===== config.mk =====
export PLATFORM = ihp-sg13g2
export DESIGN_NAME = lamp_ctrl_multi
export DESIGN_NICKNAME = d
export VERILOG_FILES = /design/src/rtl/lamp_ctrl_multi.sv
export SDC_FILE = /design/constraint.sdc
export NUM_CORES = 1
export LEC_CHECK = 0
export BUFFER_PORTS_ARGS = -buffer_cell sg13g2_buf_2
export CAP_MARGIN = 20
export CELL_PAD_IN_SITES_DETAIL_PLACEMENT = 1
export CELL_PAD_IN_SITES_GLOBAL_PLACEMENT = 1
export CORE_UTILIZATION = 51
export DETAILED_ROUTE_END_ITERATION = 10
export PLACE_DENSITY_LB_ADDON = 0.2
export SETUP_SLACK_MARGIN = 0.15
export SLEW_MARGIN = 20
export SYNTH_ARGS = -nofsm -noshare
export SYNTH_HDL_FRONTEND = slang
export SYNTH_SLANG_ARGS = --single-unit

===== constraint.sdc =====
create_clock -name clk -period 2.65 [get_ports clk]
set_clock_uncertainty 0.15 [all_clocks]
set_input_delay 0.6625 -clock clk [delete_from_list [all_inputs] [get_ports clk]]
set_output_delay 0.6625 -clock clk [all_outputs]
set_load 0.05 [all_outputs]

===== src/rtl/lamp_ctrl_multi.sv =====
// Multi-switch lamp controller: several wall switches share one lamp.
// Any switch flip is an event; the lamp runs either a timed on-period with
// a buzzer pre-warning, or a latched toggle mode with no timeout.
//
//   state | meaning
//   ------+--------------------------------------------------------------
//   OFF   | lamp dark, counter parked at 0
//   ON_T  | timed on-period, counter runs 0..C_MAX-1, buzzer in last WARN
//   ON_L  | latched on, no timeout, counter held
module lamp_ctrl_multi #(
   parameter int unsigned          N_SW  = 3,
   parameter int unsigned          C_NUM = 28,
   parameter logic [C_NUM-1:0]     C_MAX = 28'hFFF_FFFF,
   parameter logic [C_NUM-1:0]     WARN  = 28'h100_0000
) (
   input  logic            clk,
   input  logic            rst,
   input  logic [N_SW-1:0] S,
   input  logic            mode,
   output logic            F,
   output logic            Buzzer,
   output logic [6:0]      LED
);

   typedef enum logic [1:0] {
      ST_OFF = 2'd0,
      ST_ON_T = 2'd1,
      ST_ON_L = 2'd2
   } state_t;

   // Last count value of the on-period, and first count that sounds the buzzer.
   localparam logic [C_NUM-1:0] CNT_LAST  = C_MAX - 1'b1;
   localparam logic [C_NUM-1:0] BUZ_START = C_MAX - WARN;

   localparam logic [6:0] LED_BLANK = 7'b1111111;
   localparam logic [6:0] LED_ONE   = 7'b1111001;
   localparam logic [6:0] LED_L     = 7'b1000111;

   state_t           state_q, state_d;
   logic [C_NUM-1:0] count_q, count_d;
   logic             p_q;
   logic             p;
   logic             sw_event;

   // Parity of all switches changes on any single flip, so an edge on the
   // parity is one event regardless of which switch moved.
   assign p        = ^S;
   assign sw_event = p ^ p_q;

   // State, counter and parity history; reset preloads the parity history
   // so releasing reset never looks like a switch flip.
   always_ff @(posedge clk) begin
      if (rst) begin
         state_q <= ST_OFF;
         count_q <= '0;
         p_q     <= p;
      end else begin
         state_q <= state_d;
         count_q <= count_d;
         p_q     <= p;
      end
   end

   // Next-state and counter update; an event always takes priority over timeout.
   always_comb begin
      state_d = state_q;
      count_d = count_q;
      unique case (state_q)
         ST_OFF: begin
            count_d = '0;
            if (sw_event) begin
               state_d = mode ? ST_ON_L : ST_ON_T;
            end
         end
         ST_ON_T: begin
            if (sw_event) begin
               if (mode) begin
                  state_d = ST_OFF;
               end
               count_d = '0;
            end else if (mode) begin
               state_d = ST_ON_L;
            end else if (count_q == CNT_LAST) begin
               state_d = ST_OFF;
               count_d = '0;
            end else begin
               count_d = count_q + 1'b1;
            end
         end
         ST_ON_L: begin
            if (sw_event) begin
               state_d = ST_OFF;
               count_d = '0;
            end else if (!mode) begin
               state_d = ST_ON_T;
               count_d = '0;
            end
         end
         default: begin
            state_d = ST_OFF;
            count_d = '0;
         end
      endcase
   end

   // Output decode from registered state and count only.
   always_comb begin
      F      = 1'b0;
      Buzzer = 1'b0;
      LED    = LED_BLANK;
      unique case (state_q)
         ST_ON_T: begin
            F      = 1'b1;
            Buzzer = (count_q >= BUZ_START);
            LED    = LED_ONE;
         end
         ST_ON_L: begin
            F   = 1'b1;
            LED = LED_L;
         end
         default: begin
            F      = 1'b0;
            Buzzer = 1'b0;
            LED    = LED_BLANK;
         end
      endcase
   end

endmodule


Yosys cells after proc, flatten, opt, wreduce, memory -nomap -nowiden
Index checks and enable logic that the tools add are counted.
{"block": "totals", "regBits": 31, "out_inout_bits": 9, "word_cells": 37}
{"block": "op_classes", "add_sub_neg": 1, "n_lt_le_gt_ge": 1, "eq_ne": 8, "mux": 18, "bitwise": 1, "reduce_logical": 5}
{"cell": "two-way mux 28 bit", "n": 5}
{"cell": "case mux 28 bit (2 select lines)", "n": 1}
{"cell": "adder 28 x 1 -> 28 bit (second input constant)", "n": 1}
{"cell": "equality test 28 bit (second input constant)", "n": 1}
{"cell": "greater-or-equal comparator 28 bit (second input constant)", "n": 1}
{"cell": "two-way mux 2 bit", "n": 8}
{"cell": "!= test 3 bit (second input constant)", "n": 4}
{"cell": "case mux 6 bit (2 select lines)", "n": 1}
{"cell": "case mux 2 bit (3 select lines)", "n": 1}
{"cell": "AND reduction 4 bit", "n": 1}
{"cell": "XOR reduction 3 bit", "n": 1}
{"cell": "equality test 2 x 1 -> 1 bit (second input constant)", "n": 1}
{"cell": "equality test 2 bit (second input constant)", "n": 1}
{"cell": "logical NOT 2 bit", "n": 1}
{"cell": "two-way mux 1 bit", "n": 2}
{"cell": "!= test 2 bit (second input constant)", "n": 1}
{"cell": "AND reduction 2 bit", "n": 1}
{"cell": "OR reduction 2 bit", "n": 1}
{"cell": "XOR 1 bit", "n": 1}

Logic depth before layout (Yosys ltp)
Gate-level depths: netlist of run 1.
{"block": "depth", "depth_word": 5, "mapped_depth": 9}

Least setup slack after synthesis of run 1
Ideal clock, no wire load.
{"block": "synth_timing", "kind": "reg2out", "start": "reg count_q[9]", "end": "out Buzzer", "arrival_time_ns": 1.388, "slack_ns": 0.450, "path_stages_with_launch": 7, "n_path_buf": 1, "cell_sequence": "dfrbpq_1 and4_1 nand4_1 nor3_1 buf_1 a21oi_1 nor2_1"}
{"block": "synth_between", "elab_chain_len": 2}
{"element": "start, declared", "line": "40", "source": "logic [C_NUM-1:0] count_q, count_d;"}
{"element": "start signal, assigned", "line": "59", "source": "count_q <= count_d;"}
{"element": "greater-or-equal comparator 28 bit", "line": "114", "source": "Buzzer = (count_q >= BUZ_START);"}
{"element": "two-way mux 1 bit", "line": "111", "source": "unique case (state_q)"}
{"element": "end, declared", "line": "21", "source": "output logic Buzzer,"}
No other way between the ends.

Final worst setup path of run 1
Ends and elaborated chain as after synthesis.

==> results, run 1 <==
- After global routing the overflow that remains totals 0.
- The routed wire length per instance is 22.22 um.
- The unique cell type count in the Yosys netlist is 26.
- The routed wire length on Metal3 is approximately 2.5 mm.
- The die is between 100 and 150 um wide.
- The clock sink total is 31.
- The standard cell core area is about 6000 um2.
- The max-fanout violation count is 0.
- The via count of the first global-routing pass was 1636.
- The flow ran to the end, and the final reports show no timing, DRC or antenna violations.
- Across all layers, the routed design uses approximately 1600 vias.
- During tapcell insertion the tool placed 0 well taps.
- The ratio of cells with drive above 1 in the final layout is 0.09665.
- The final count of negative-setup-slack endpoints is 0.
- Of all cell types, the one taking the most synthesized area is sg13g2_dfrbpq_1.
- The combined area of the multi-input logic cells is around 1600 um2.
- Of the total synthesized cell area, the portion taken by AND, OR, NAND and NOR gates is 0.2848.
- The final-layout setup total negative slack is 0 ps.
- Summed over all cells, the static leakage comes to between 100 and 150 nW.
- The class of the most critical setup path is flip-flop to output pin.
- The combinational family with the most area after synthesis is simple AND/OR/NAND/NOR gates.
- The final RePlAce weighted congestion is ~0.46.
- The cell count after synthesis is between 200 and 250.
- The final wirelength is approximately 6.0 mm.
- STA classifies the critical path endpoint as an output pin.
- Setup repair after global routing left no endpoint under its margin.
- The number of buffers inserted by hold repair at cts is 0.
- Entering global routing, the biggest net connects 9 pins.
- The post-layout net count is ~280.
- The share of synthesized area occupied by flip-flops and latches is 0.4648.
- The boundary pin count is 15.
- The worst relative slew slack is 0.8418.
- The overall power consumption is slightly below 1 mW.
- The clock insertion delay at the later pin of the skew report is ~220 ps.
- At the pin with the least slew margin, the transition time is around 400 ps.
- The most frequent cell after synthesis is sg13g2_dfrbpq_1.
- The detail-routed via count per cell is around 5.9.
- The complex-gate fraction of the synthesized area is 0.1132.
- Each instance of the synthesized netlist takes up on average 15.20 um2.
- The floorplan has 20 rows.
- At the worst endpoint, the required time is approximately 1800 ps.
- The achievable clock frequency is around 440 MHz.
- Measured against the total synthesized area, the mux share comes to 0.
- The number of non-filler instances in the completed layout is between 200 and 300.
- The clock-pin slew reported for the worst setup and hold paths after clock tree synthesis is ~40 ps.
- STA classifies the critical path startpoint as a flip-flop.
- The final number of max-transition violations is 0.
- The most frequently used flop master after synthesis is sg13g2_dfrbpq_1.
- Registers take 1519 um2.
- The clock passes through at most 2 buffers.
- The root buffer selected by CTS is sg13g2_buf_4.
- The minimum clock period after layout is between 2000 and 2500 ps.
- The total Metal4 wirelength after detailed routing is roughly 99 um.
- The initial core utilization is 0.5425.
- The floorplan step defined a die boundary enclosing 13240 um2.
- The number of placed instances, taps included is approximately 260.
- Yosys attributes the largest share of cell area to sg13g2_dfrbpq_1 (46%), sg13g2_xor2_1 (7.6%), sg13g2_o21ai_1 (6.1%).
- The die is ~120 um tall.
- The power per standard cell area is ~260 nW/um2.
- In this run the cell area of the synthesized design comes to 3268 um2.
- The overall track demand over capacity in global routing is 0.06722.
- The TritonCTS buffer count is 9.
- The area growth from synthesis to layout is 14.60%.
- In this run the post-CTS setup repair buffer count came out at 0.
- The fraction of post-synthesis cell area in the top cell type by area is 0.4648.
- The number of max-cap violations is 0.
- The commonest cells after synthesis are sg13g2_dfrbpq_1 (31), sg13g2_o21ai_1 (22), sg13g2_nor2_1 (17), sg13g2_xor2_1 (17), sg13g2_nand2_1 (16).
- The final hold violation count is 0.
- The worst-path maximum fanout is 7.
- After filler insertion, the fill cell instance count of the layout stands at 435.
- The detailed router used layers up to and including Metal4.
- The peak ir drop on the vdd network is approximately 1900 uV.
- The register bit count reported by yosys is 31.
- The number of DRC violations after detailed-routing iteration 0 is 110.
- The number of nets with antenna violations after detailed routing is 0.
- Once placement finished, the instance area stood at 3585 um2.
- The arrival time at the worst endpoint is around 1500 ps.
- The register-to-register path setup slack is just under 700 ps.
- The wire length of the first global-routing pass is 9.676 mm.
- Of the available clock period, the critical path in the final layout requires 0.8523.
- The number of port buffers is 12.
- The number of gates resized after CTS was 0.
- The count of H-tree levels built during CTS is 3.
- The path class of the tightest hold or removal check is flip-flop to flip-flop.
- The post-route DRC violation count is 0.
- Before antenna repair, the detailed router went through 4 iterations.
- With fillers left out, the area of the finished cells amounts to about 3700 um2.
- After detailed routing, the wire length on Metal2 is about 3.3 mm.
- The number of antenna diodes in the final layout is 0.
- The initial antenna violation count came to 0.
- For this run, the number of Yosys warnings is 1.
- The synthesized-area fraction occupied by xor and xnor cells is 0.08440.
- Once detailed placement completed, the half-perimeter wirelength came to around 4.3 mm.
- The clock tree from TritonCTS is done.
[cell type report]
| cell class | instances | share of cell area |
|---|---|---|
| Clock buffer | 9 | 0.03488 |
| Clock inverter | 1 | 0.001453 |
| Inverter | 11 | 0.01599 |
| Multi-Input combinational cell | 158 | 0.4210 |
| Sequential cell | 31 | 0.4055 |
| Tie cell | 33 | 0.06395 |
| Timing Repair Buffer | 26 | 0.05717 |
[logic make-up after synthesis]
logic type | Yosys count
buffers and inverters | 25
AND/OR/NAND/NOR | 99
other | 1
flip-flops | 31
XOR/XNOR | 19
AO/OA/AOI/OAI | 40
[path summary, 6_finish.rpt]
check | from | endpoint | cells past startpoint
hold reg to reg | count_q[23] | count_q[23] | 1
setup reg to reg | count_q[9] | count_q[2] | 9
hold / removal | count_q[23] | count_q[23] | 1
setup / recovery | count_q[9] | Buzzer | 8
[routing by layer]
layer   GRT usage  vias up
Metal3     0.1060       20
Metal2     0.1704      741
Metal5          0        -
Metal1          -      837
Metal4          0        0
[state kept, by name, indices dropped and copies added (netlist names)]
register / flops
count_q: 28
state_q: 2
p_q: 1
[metrics by stage]
step | utilization | worst slack, ps | hold WS, ps
after floorplan | - | 449.9 | 119.6
after global placement | 0.5952 | 313.7 | 149.8
after detailed placement | 0.5952 | 261.1 | 149.1
after CTS | 0.6178 | 268.2 | 162.0
after global routing | 0.6217 | 232.7 | 187.5
final | 0.6217 | 391.4 | 162.2
[critical path, stage by stage (launching register included)]
cell	delay, ps
sg13g2_dfrbpq_1	230
sg13g2_and4_1	190
sg13g2_nand4_1	90
sg13g2_buf_2	110
sg13g2_nor3_1	100
sg13g2_buf_1	170
sg13g2_a21oi_1	100
sg13g2_nor2_1	80
sg13g2_buf_2	160
[power breakdown]
part,internal [mW],switching (mW)
registers,0.639,0.00449
clock network,0.125,0.111
logic,0.0248,0.0563
total,0.789,0.171
[placed cells by master (no fill, tap or decap)]
cell type and instances:
sg13g2_nand4_1 15, sg13g2_inv_1 12, sg13g2_a21oi_1 15, sg13g2_a22oi_1 2, sg13g2_a21o_1 1, sg13g2_buf_4 9
sg13g2_nor2_2 1, sg13g2_tiehi 33, sg13g2_dfrbpq_1 31, sg13g2_nor3_1 4, sg13g2_xor2_1 17, sg13g2_buf_1 12
sg13g2_xnor2_1 2, sg13g2_and3_1 5, sg13g2_nor3_2 2, sg13g2_nand2b_1 6, sg13g2_nor2b_1 3, sg13g2_nor4_1 3
sg13g2_nand3b_1 1, sg13g2_and2_1 9, sg13g2_nand2_1 16, sg13g2_and4_1 4, sg13g2_nor2_1 17, sg13g2_o21ai_1 22
sg13g2_or2_1 3, sg13g2_nand3_1 10, sg13g2_buf_2 14
(Power assumes the default switching activity.)
==> run 2, diff against run 1 <==
- CORE_UTILIZATION: 51 -> 52
- CTS_BUF_LIST: unset -> sg13g2_buf_2 sg13g2_buf_4 sg13g2_buf_8
- PLACE_DENSITY: unset -> 0.85
- PLACE_DENSITY_LB_ADDON: 0.2 -> unset
==> run 2 against run 1 <==
  * Clock-buffer cell count unchanged
  * Worst setup slack worse by 16 ps
  * Maximum frequency decreased by 0.72%
  * Highest routed layer unchanged
==> results, run 2 (synthesis results as in run 1) <==
- The flow ran to the end, and the final reports show no timing, DRC or antenna violations.
- Routability-driven placement finished with a final weighted congestion of around 0.47.
- The net count of the finished layout is 270.
- In this run, post-CTS repair resized a total of 0 instances.
- The TritonCTS buffer count is 9.
- The overall power consumption is about 0.96 mW.
- The final number of max-transition violations was 0.
- The finished layout cell area is roughly 3700 um2.
- The worst setup path is launched from a flip-flop.
- The number of inserted diodes is 0.
- Compared with the post-synthesis result, the final layout area differs by 13.16%.
- The floorplan has 20 rows.
- The slowest library cell on the worst path is sg13g2_nand4_1.
- The overall track demand over capacity in global routing is 0.07137.
- The commonest non-fill, non-tap cell in the layout is sg13g2_tiehi.
- The floorplan step defined a die boundary enclosing between 10000 and 15000 um2.
- The largest registers in the layout are count_q (28), state_q (2), p_q (1).
- The detailed-route via count is approximately 1600.
- The number of buffers inserted by post-CTS setup repair is 0.
- In this run the critical register-to-register path is captured at count_q[17].
- Across the run, the number of max-cap violations was 0.
- The initial utilization of the core area, before any placement, comes to 0.5491.
- The HPWL reported at the end of detailed placement is about 4.6 mm.
- Counting along the longest clock path gives a buffer depth of 2.
- The clock tree synthesis step divided the H-tree into 3 levels.
- The startpoint of the most critical setup path is count_q[8].
- The number of detailed-routing iterations run before antenna repair is 4.
- The root buffer selected by CTS is sg13g2_buf_4.
- The register with the most flip-flops in the layout has 28 of them.
- After clock tree synthesis, the clock-pin slew on the worst setup and hold paths is about 40 ps.
- Tap insertion was completed with 0 tapcells.
- The maximum number of pins on one net before global-route repair is 9.
- The routed wire length per instance is approximately 23 um.
- The number of port buffers is 12.
- The y dimension of the die is 114.3 um.
- Dividing total power by cell area gives a power density of ~260 nW/um2.
- The count of buffer and inverter cells on the critical path is 1.
- The ratio of cells with drive above 1 in the final layout is 0.09125.
- The worst relative slew slack is 0.8419.
- Based on the critical path, the design can be clocked at up to 439.6 MHz.
- For the pin with the worst max-slew slack, the measured transition is ~400 ps.
- The worst-path maximum fanout is 6.
- The clock net in this run drives a total of 31 sinks.
- More flip-flops sit in one register than any other, and that register is count_q.
- The worst min-delay path class is flip-flop to flip-flop.
- The initial antenna violation count is 0.
- Using the TritonRoute via totals, the vias-per-cell ratio works out to ~5.9.
- The boundary pin count is 15.
- The worst setup path is captured at an output pin.
- Clock latency on the worst-skew pair, taken at its later pin, is ~220 ps.
- At the worst endpoint, the required time is approximately 1800 ps.
- The total congestion overflow after global routing is 0.
- The count of nets left with antenna violations once routing finished came out at 0.
- The delay contributed by the slowest stage of the critical path is around 280 ps.
- For this block, the initial DRC count from the detailed router was 100.
- The horizontal die dimension is 114.3 um.
- The post-placement cell area is about 3600 um2.
- The worst setup path endpoint is Buzzer.
- The post-route DRC violation count is 0.
- Counting I/O delays and the setup requirement, the final critical path takes between 2000 and 2500 ps.
- The max-fanout violation count is 0.
- The via count of the first global-routing pass was ~1700.
- STA puts the critical path data arrival time at between 1000 and 1500 ps.
- Setup violations remaining at the end of the flow were counted as 0.
- The worst register-to-register path has a setup slack of around 660 ps.
- The gate family responsible for the most delay along the worst path is simple AND/OR/NAND/NOR gates.
- The peak ir drop on the vdd network is approximately 4400 uV.
- The worst register-to-register path begins at count_q[8].
- The library cells used most frequently in the layout, excluding fill and tap cells, are sg13g2_tiehi (33), sg13g2_dfrbpq_1 (31), sg13g2_o21ai_1 (22), sg13g2_xor2_1 (17), sg13g2_nor2_1 (17).
- The standard cell core area is between 5000 and 6000 um2.
- In the finished design, the share of the clock period the worst path needs comes to 0.8585.
- Summed over all layers, the routed wires come to approximately 6.1 mm.
- In this run the static leakage power is 119.1 nW.
- In this run the number of cells on the critical path is 6.
- The clock tree from TritonCTS is done.
- The count of cells along the worst register-to-register path is 7.
- Setup repair after global routing left no endpoint under its margin.
- Traced cell by cell, the critical path runs through and4_1 -> nand4_1 -> nor3_1 -> a21oi_1 -> nor2_1 -> buf_2.
- The first global-routing pass estimated roughly 10 mm of wire.
- The number of buffers inserted by hold repair at cts is 0.
- The class of the most critical setup path is flip-flop to output pin.
- Adding up every negative setup slack in the final design gives 0 ps.
- The final hold violation count is 0.
## run 2: how the worst min path moves through the flow
stage                start           to  slack, ps  depth (start not counted)
6_report       count_q[23]  count_q[23]        160                          1
5_1_grt        count_q[14]  count_q[14]        200                          2
4_1_cts        count_q[23]  count_q[23]        170                          1
3_5_place_dp   count_q[23]  count_q[23]        160                          1
3_3_place_gp   count_q[23]  count_q[23]        140                          1
2_1_floorplan  count_q[23]  count_q[23]        120                          1
## run 2: per-layer routing
metal   track usage  wire length [um]  vias to the layer above
Metal1            -                 -                      827
Metal4            0                64                        0
Metal2       0.1962              3451                      712
Metal3       0.1009              2538                       13
Metal5            0                 0                        -
## run 2: worst register-to-register path, stage by stage, from the launching register on
cell and delay, ps:
sg13g2_dfrbpq_1 230, sg13g2_and4_1 180, sg13g2_nand4_1 280, sg13g2_nor3_2 280, sg13g2_nor2_2 120, sg13g2_o21ai_1 300
sg13g2_buf_1 230, sg13g2_nor2_1 80
## run 2: through the flow
stage / util / hold WS (ps) / cells / setup WS (ps)
5_1_grt: 0.6213 / 203.1 / 263 / 252.5
6_report: 0.6213 / 162.7 / 263 / 375.1
3_5_place_dp: 0.5985 / 155.5 / 253 / 332.4
2_1_floorplan: - / 119.6 / 247 / 449.9
3_3_place_gp: 0.5985 / 143.4 / 253 / 475.2
4_1_cts: 0.6213 / 168.6 / 263 / 378.3
## run 2: area by class of cell
type,instances,area [um2]
Sequential cell,31,1519
Timing Repair Buffer,20,166.9
Tie cell,33,239.5
Fill cell,437,2253
Clock inverter,1,5.443
Inverter,11,59.88
Clock buffer,9,130.6
Multi-Input combinational cell,158,1577
## run 2: where the power goes
part           internal [mW]  switching [mW]
combinational         0.0243          0.0560
clock                  0.125           0.108
sequential             0.639         0.00435
total                  0.788           0.169
==> run 3, diff against run 2 <==
- BUFFER_PORTS_ARGS: -buffer_cell sg13g2_buf_2 -> unset
- CELL_PAD_IN_SITES_DETAIL_PLACEMENT: 1 -> unset
- CELL_PAD_IN_SITES_GLOBAL_PLACEMENT: 1 -> unset
- CORE_UTILIZATION: 52 -> 60
- DONT_BUFFER_PORTS: unset -> 1
- PLACE_DENSITY: 0.85 -> 0.76
==> run 3 against run 2 <==
  * Largest power group unchanged
  * Global-route usage fell by 0.51 points
  * Largest cell class unchanged
  * Maximum frequency rose by 3.2%
  * Power fell by 1.5%
==> results, run 3 (synthesis results as in run 1) <==
- The run finished with clean final reports.
- The peak ir drop on the vdd network is around 1500 uV.
- The count of cells along the worst register-to-register path is 8.
- The post-layout net count is ~260.
- The clock share of power is 0.244.
- In this run the number of H-tree levels came out at 3.
- The top cell types in the final layout, fill and taps aside, are sg13g2_tiehi (33), sg13g2_dfrbpq_1 (31), sg13g2_o21ai_1 (22), sg13g2_xor2_1 (17).
- The clock net in this run drives a total of 31 sinks.
- The clock insertion delay at the later pin of the skew report is ~220 ps.
- Wires add up to roughly 5.1 mm.
- After clock tree synthesis, the flow added hold-fix buffers numbering 0.
- In the detailed route, the total length drawn on Metal4 is between 150 and 200 um.
- In this run, the number of DRC markers left after iteration 0 of detailed routing was 110.
- The beginning of the worst register-to-register path is state_q[1].
- The floorplan step defined a die boundary enclosing around 12000 um2.
- For the pin with the worst max-slew slack, the measured transition is 879.3 ps.
- The routed wire length per instance is about 20 um.
- Adding up every negative setup slack in the final design gives 0 ps.
- The register-to-register path setup slack is 680 ps.
- The detail-routed via count per cell is about 6.
- The clock-pin slew reported for the worst setup and hold paths after clock tree synthesis is ~40 ps.
- The TritonCTS buffer count is 9.
- Setup repair after global routing left no endpoint under its margin.
- The y dimension of the die is 108.8 um.
- The routed design uses approximately 2.2 mm of Metal3 wire.
- Counting flops per register, the top entry is count_q.
- At the worst endpoint, the required time is about 1800 ps.
- The destination of the worst register-to-register timing path is count_q[21].
- The max-fanout violation count is 0.
- The initial utilization of the core area, before any placement, comes to 0.6195.
- Static timing analysis puts the maximum clock frequency at roughly 450 MHz.
- Counting instances, the worst hold path has a depth of 1.
- Entering global routing, the biggest net connects 9 pins.
- The overall track demand over capacity in global routing is 0.06630.
- The worst setup path is captured at an output pin.
- The worst hold path startpoint is count_q[23].
- The die is 108.8 um wide.
- OpenSTA, run right after detailed placement, puts the worst setup slack at a little under 400 ps.
- The power per standard cell area is approximately 260 nW/um2.
- The clock tree from TritonCTS is done.
- No sink is reached through more buffers than the 2 on the longest clock path.
- Once routing completed, OpenROAD measured the worst setup slack at between 400 and 500 ps.
- The leakage power is approximately 120 nW.
- The element type at the critical path start is a flip-flop.
- After the flow finishes, the layout carries non-filler instances totaling ~250.
- The number of rows in the core area is 19.
- For this run, design rule violations remaining after detail routing come to 0.
- The number of max-cap violations is 0.
- The min-delay analysis places its worst path in the category flip-flop to flip-flop.
- The number of tapcells is 0.
- The number of nets with antenna violations after detailed routing is 0.
- The combinational share of power is 0.073.
- The class of the most critical setup path is flip-flop to output pin.
- The number of inserted diodes is 0.
- The share of total power dissipated in sequential elements is 0.683.
- The largest registers in the layout are count_q (28), state_q (2), p_q (1).
- For this block, wires on Metal2 add up to about 2.7 mm.
- The minimum clock period after layout is around 2200 ps.
- The register with the most flip-flops in the layout has 28 of them.
- The congestion estimate from routability-driven global placement came to between 0.4 and 0.5.
- The final count of negative-setup-slack endpoints is 0.
- The switching share of power is 0.1701.
- The wire-length estimate of the detail-placed layout is 3.929 mm.
- The initial antenna violation count came to 0.
- The total congestion overflow after global routing is 0.
- The busiest layer in global routing is Metal2.
- The commonest non-fill, non-tap cell in the layout is sg13g2_tiehi.
- The final number of max-transition violations was 0.
- Detailed routing inserted a total of ~1500 vias.
- In the global route stage, Metal2 resource usage came out at 0.1762.
- The cell sitting at the root of the clock tree is a sg13g2_buf_4.
- The Metal4 global-route usage is 0.
- In this run the worst path has a maximum fanout of 6.
- Hold is met by 152.9 ps.
- Measured against its own limit, the worst slew margin works out to 0.6493.
- At the worst endpoint, the arrival time is 1390 ps.
- In the finished design, the share of the clock period the worst path needs comes to 0.8322.
- In the global route stage, Metal3 resource usage came out at 0.09934.
- The via count of the first global-routing pass came to 1556.
- The standard cell core area is approximately 5300 um2.
- The internal power contribution is slightly below 0.8 mW.
- The wire length of the first global-routing pass is 8.827 mm.
- The boundary pin count is 15.
- The pre-antenna-repair detailed-routing pass consisted of 4 iterations.
- The final hold violation count came to 0.
- For this design the total switching power over the nets is roughly 0.16 mW.
- The number of port buffers is 0.
- The ratio of cells with drive above 1 in the final layout is 0.05179.
- The number of placed instances, taps included is about 240.
- The sink of the worst hold path is count_q[23].
- The overall power consumption is between 0.9 and 1 mW.
- The area overhead of the layout relative to synthesis is 9.939%.
[run 3: cell types whose count changed in the layout (fill, tap and decap cells not counted)]
cell           change
sg13g2_nor2_2      +1
sg13g2_buf_2      -12
sg13g2_nor2_1      -1
[run 3: layout make-up]
| class | instances | area (um2) |
|---|---|---|
| multi-input combinational | 158 | 1580 |
| timing repair buffer | 8 | 58.06 |
| clock buffer | 9 | 130.6 |
| clock inverter | 1 | 5.443 |
| sequential | 31 | 1519 |
| tie | 33 | 239.5 |
| fill | 266 | 1682 |
| inverter | 11 | 59.88 |
[run 3: worst max-delay path by stage]
stage	start	endpoint	slack, ps	cells past startpoint
2_1_floorplan	count_q[9]	Buzzer	450	6
3_3_place_gp	S[1]	count_q[19]	410	7
3_5_place_dp	S[1]	count_q[19]	390	7
4_1_cts	count_q[8]	Buzzer	290	5
5_1_grt	count_q[8]	Buzzer	280	5
6_report	count_q[8]	Buzzer	440	5
[run 3: metal layers]
layer | vias up | part of all wire
Metal1 | 803 | -
Metal2 | 665 | 0.53
Metal3 | 40 | 0.43
Metal4 | 0 | 0.036
Metal5 | - | 0
[run 3: power groups by stage]
stage	Clock (mW)	Sequential (mW)	Combinational [mW]
floorplan	0	0.649	0.0607
global route	0.262	0.643	0.0754
global placement	0	0.650	0.0660
CTS	0.237	0.643	0.0678
finish	0.230	0.644	0.0687
detailed placement	0	0.650	0.0674
[run 3: worst max-delay path, stage by stage, from the launching register on]
cell and delay, ps:
sg13g2_dfrbpq_1 230, sg13g2_and4_1 170, sg13g2_nand4_1 240, sg13g2_nor3_1 200, sg13g2_a21oi_1 120, sg13g2_nor2_2 220
[run 3: per-stage QoR]
step	cell area (um2)	util
3_5_place_dp	3453	0.6546
2_1_floorplan	3500	-
6_report	3593	0.6811
4_1_cts	3589	0.6804
5_1_grt	3593	0.6811
3_3_place_gp	3453	0.6546
[run 3: repair_timing]
action | 4_1_cts | 5_1_grt
setup endpoints to repair | 0 | 1
setup buffers | 0 | 0
gates resized for setup | 0 | 1
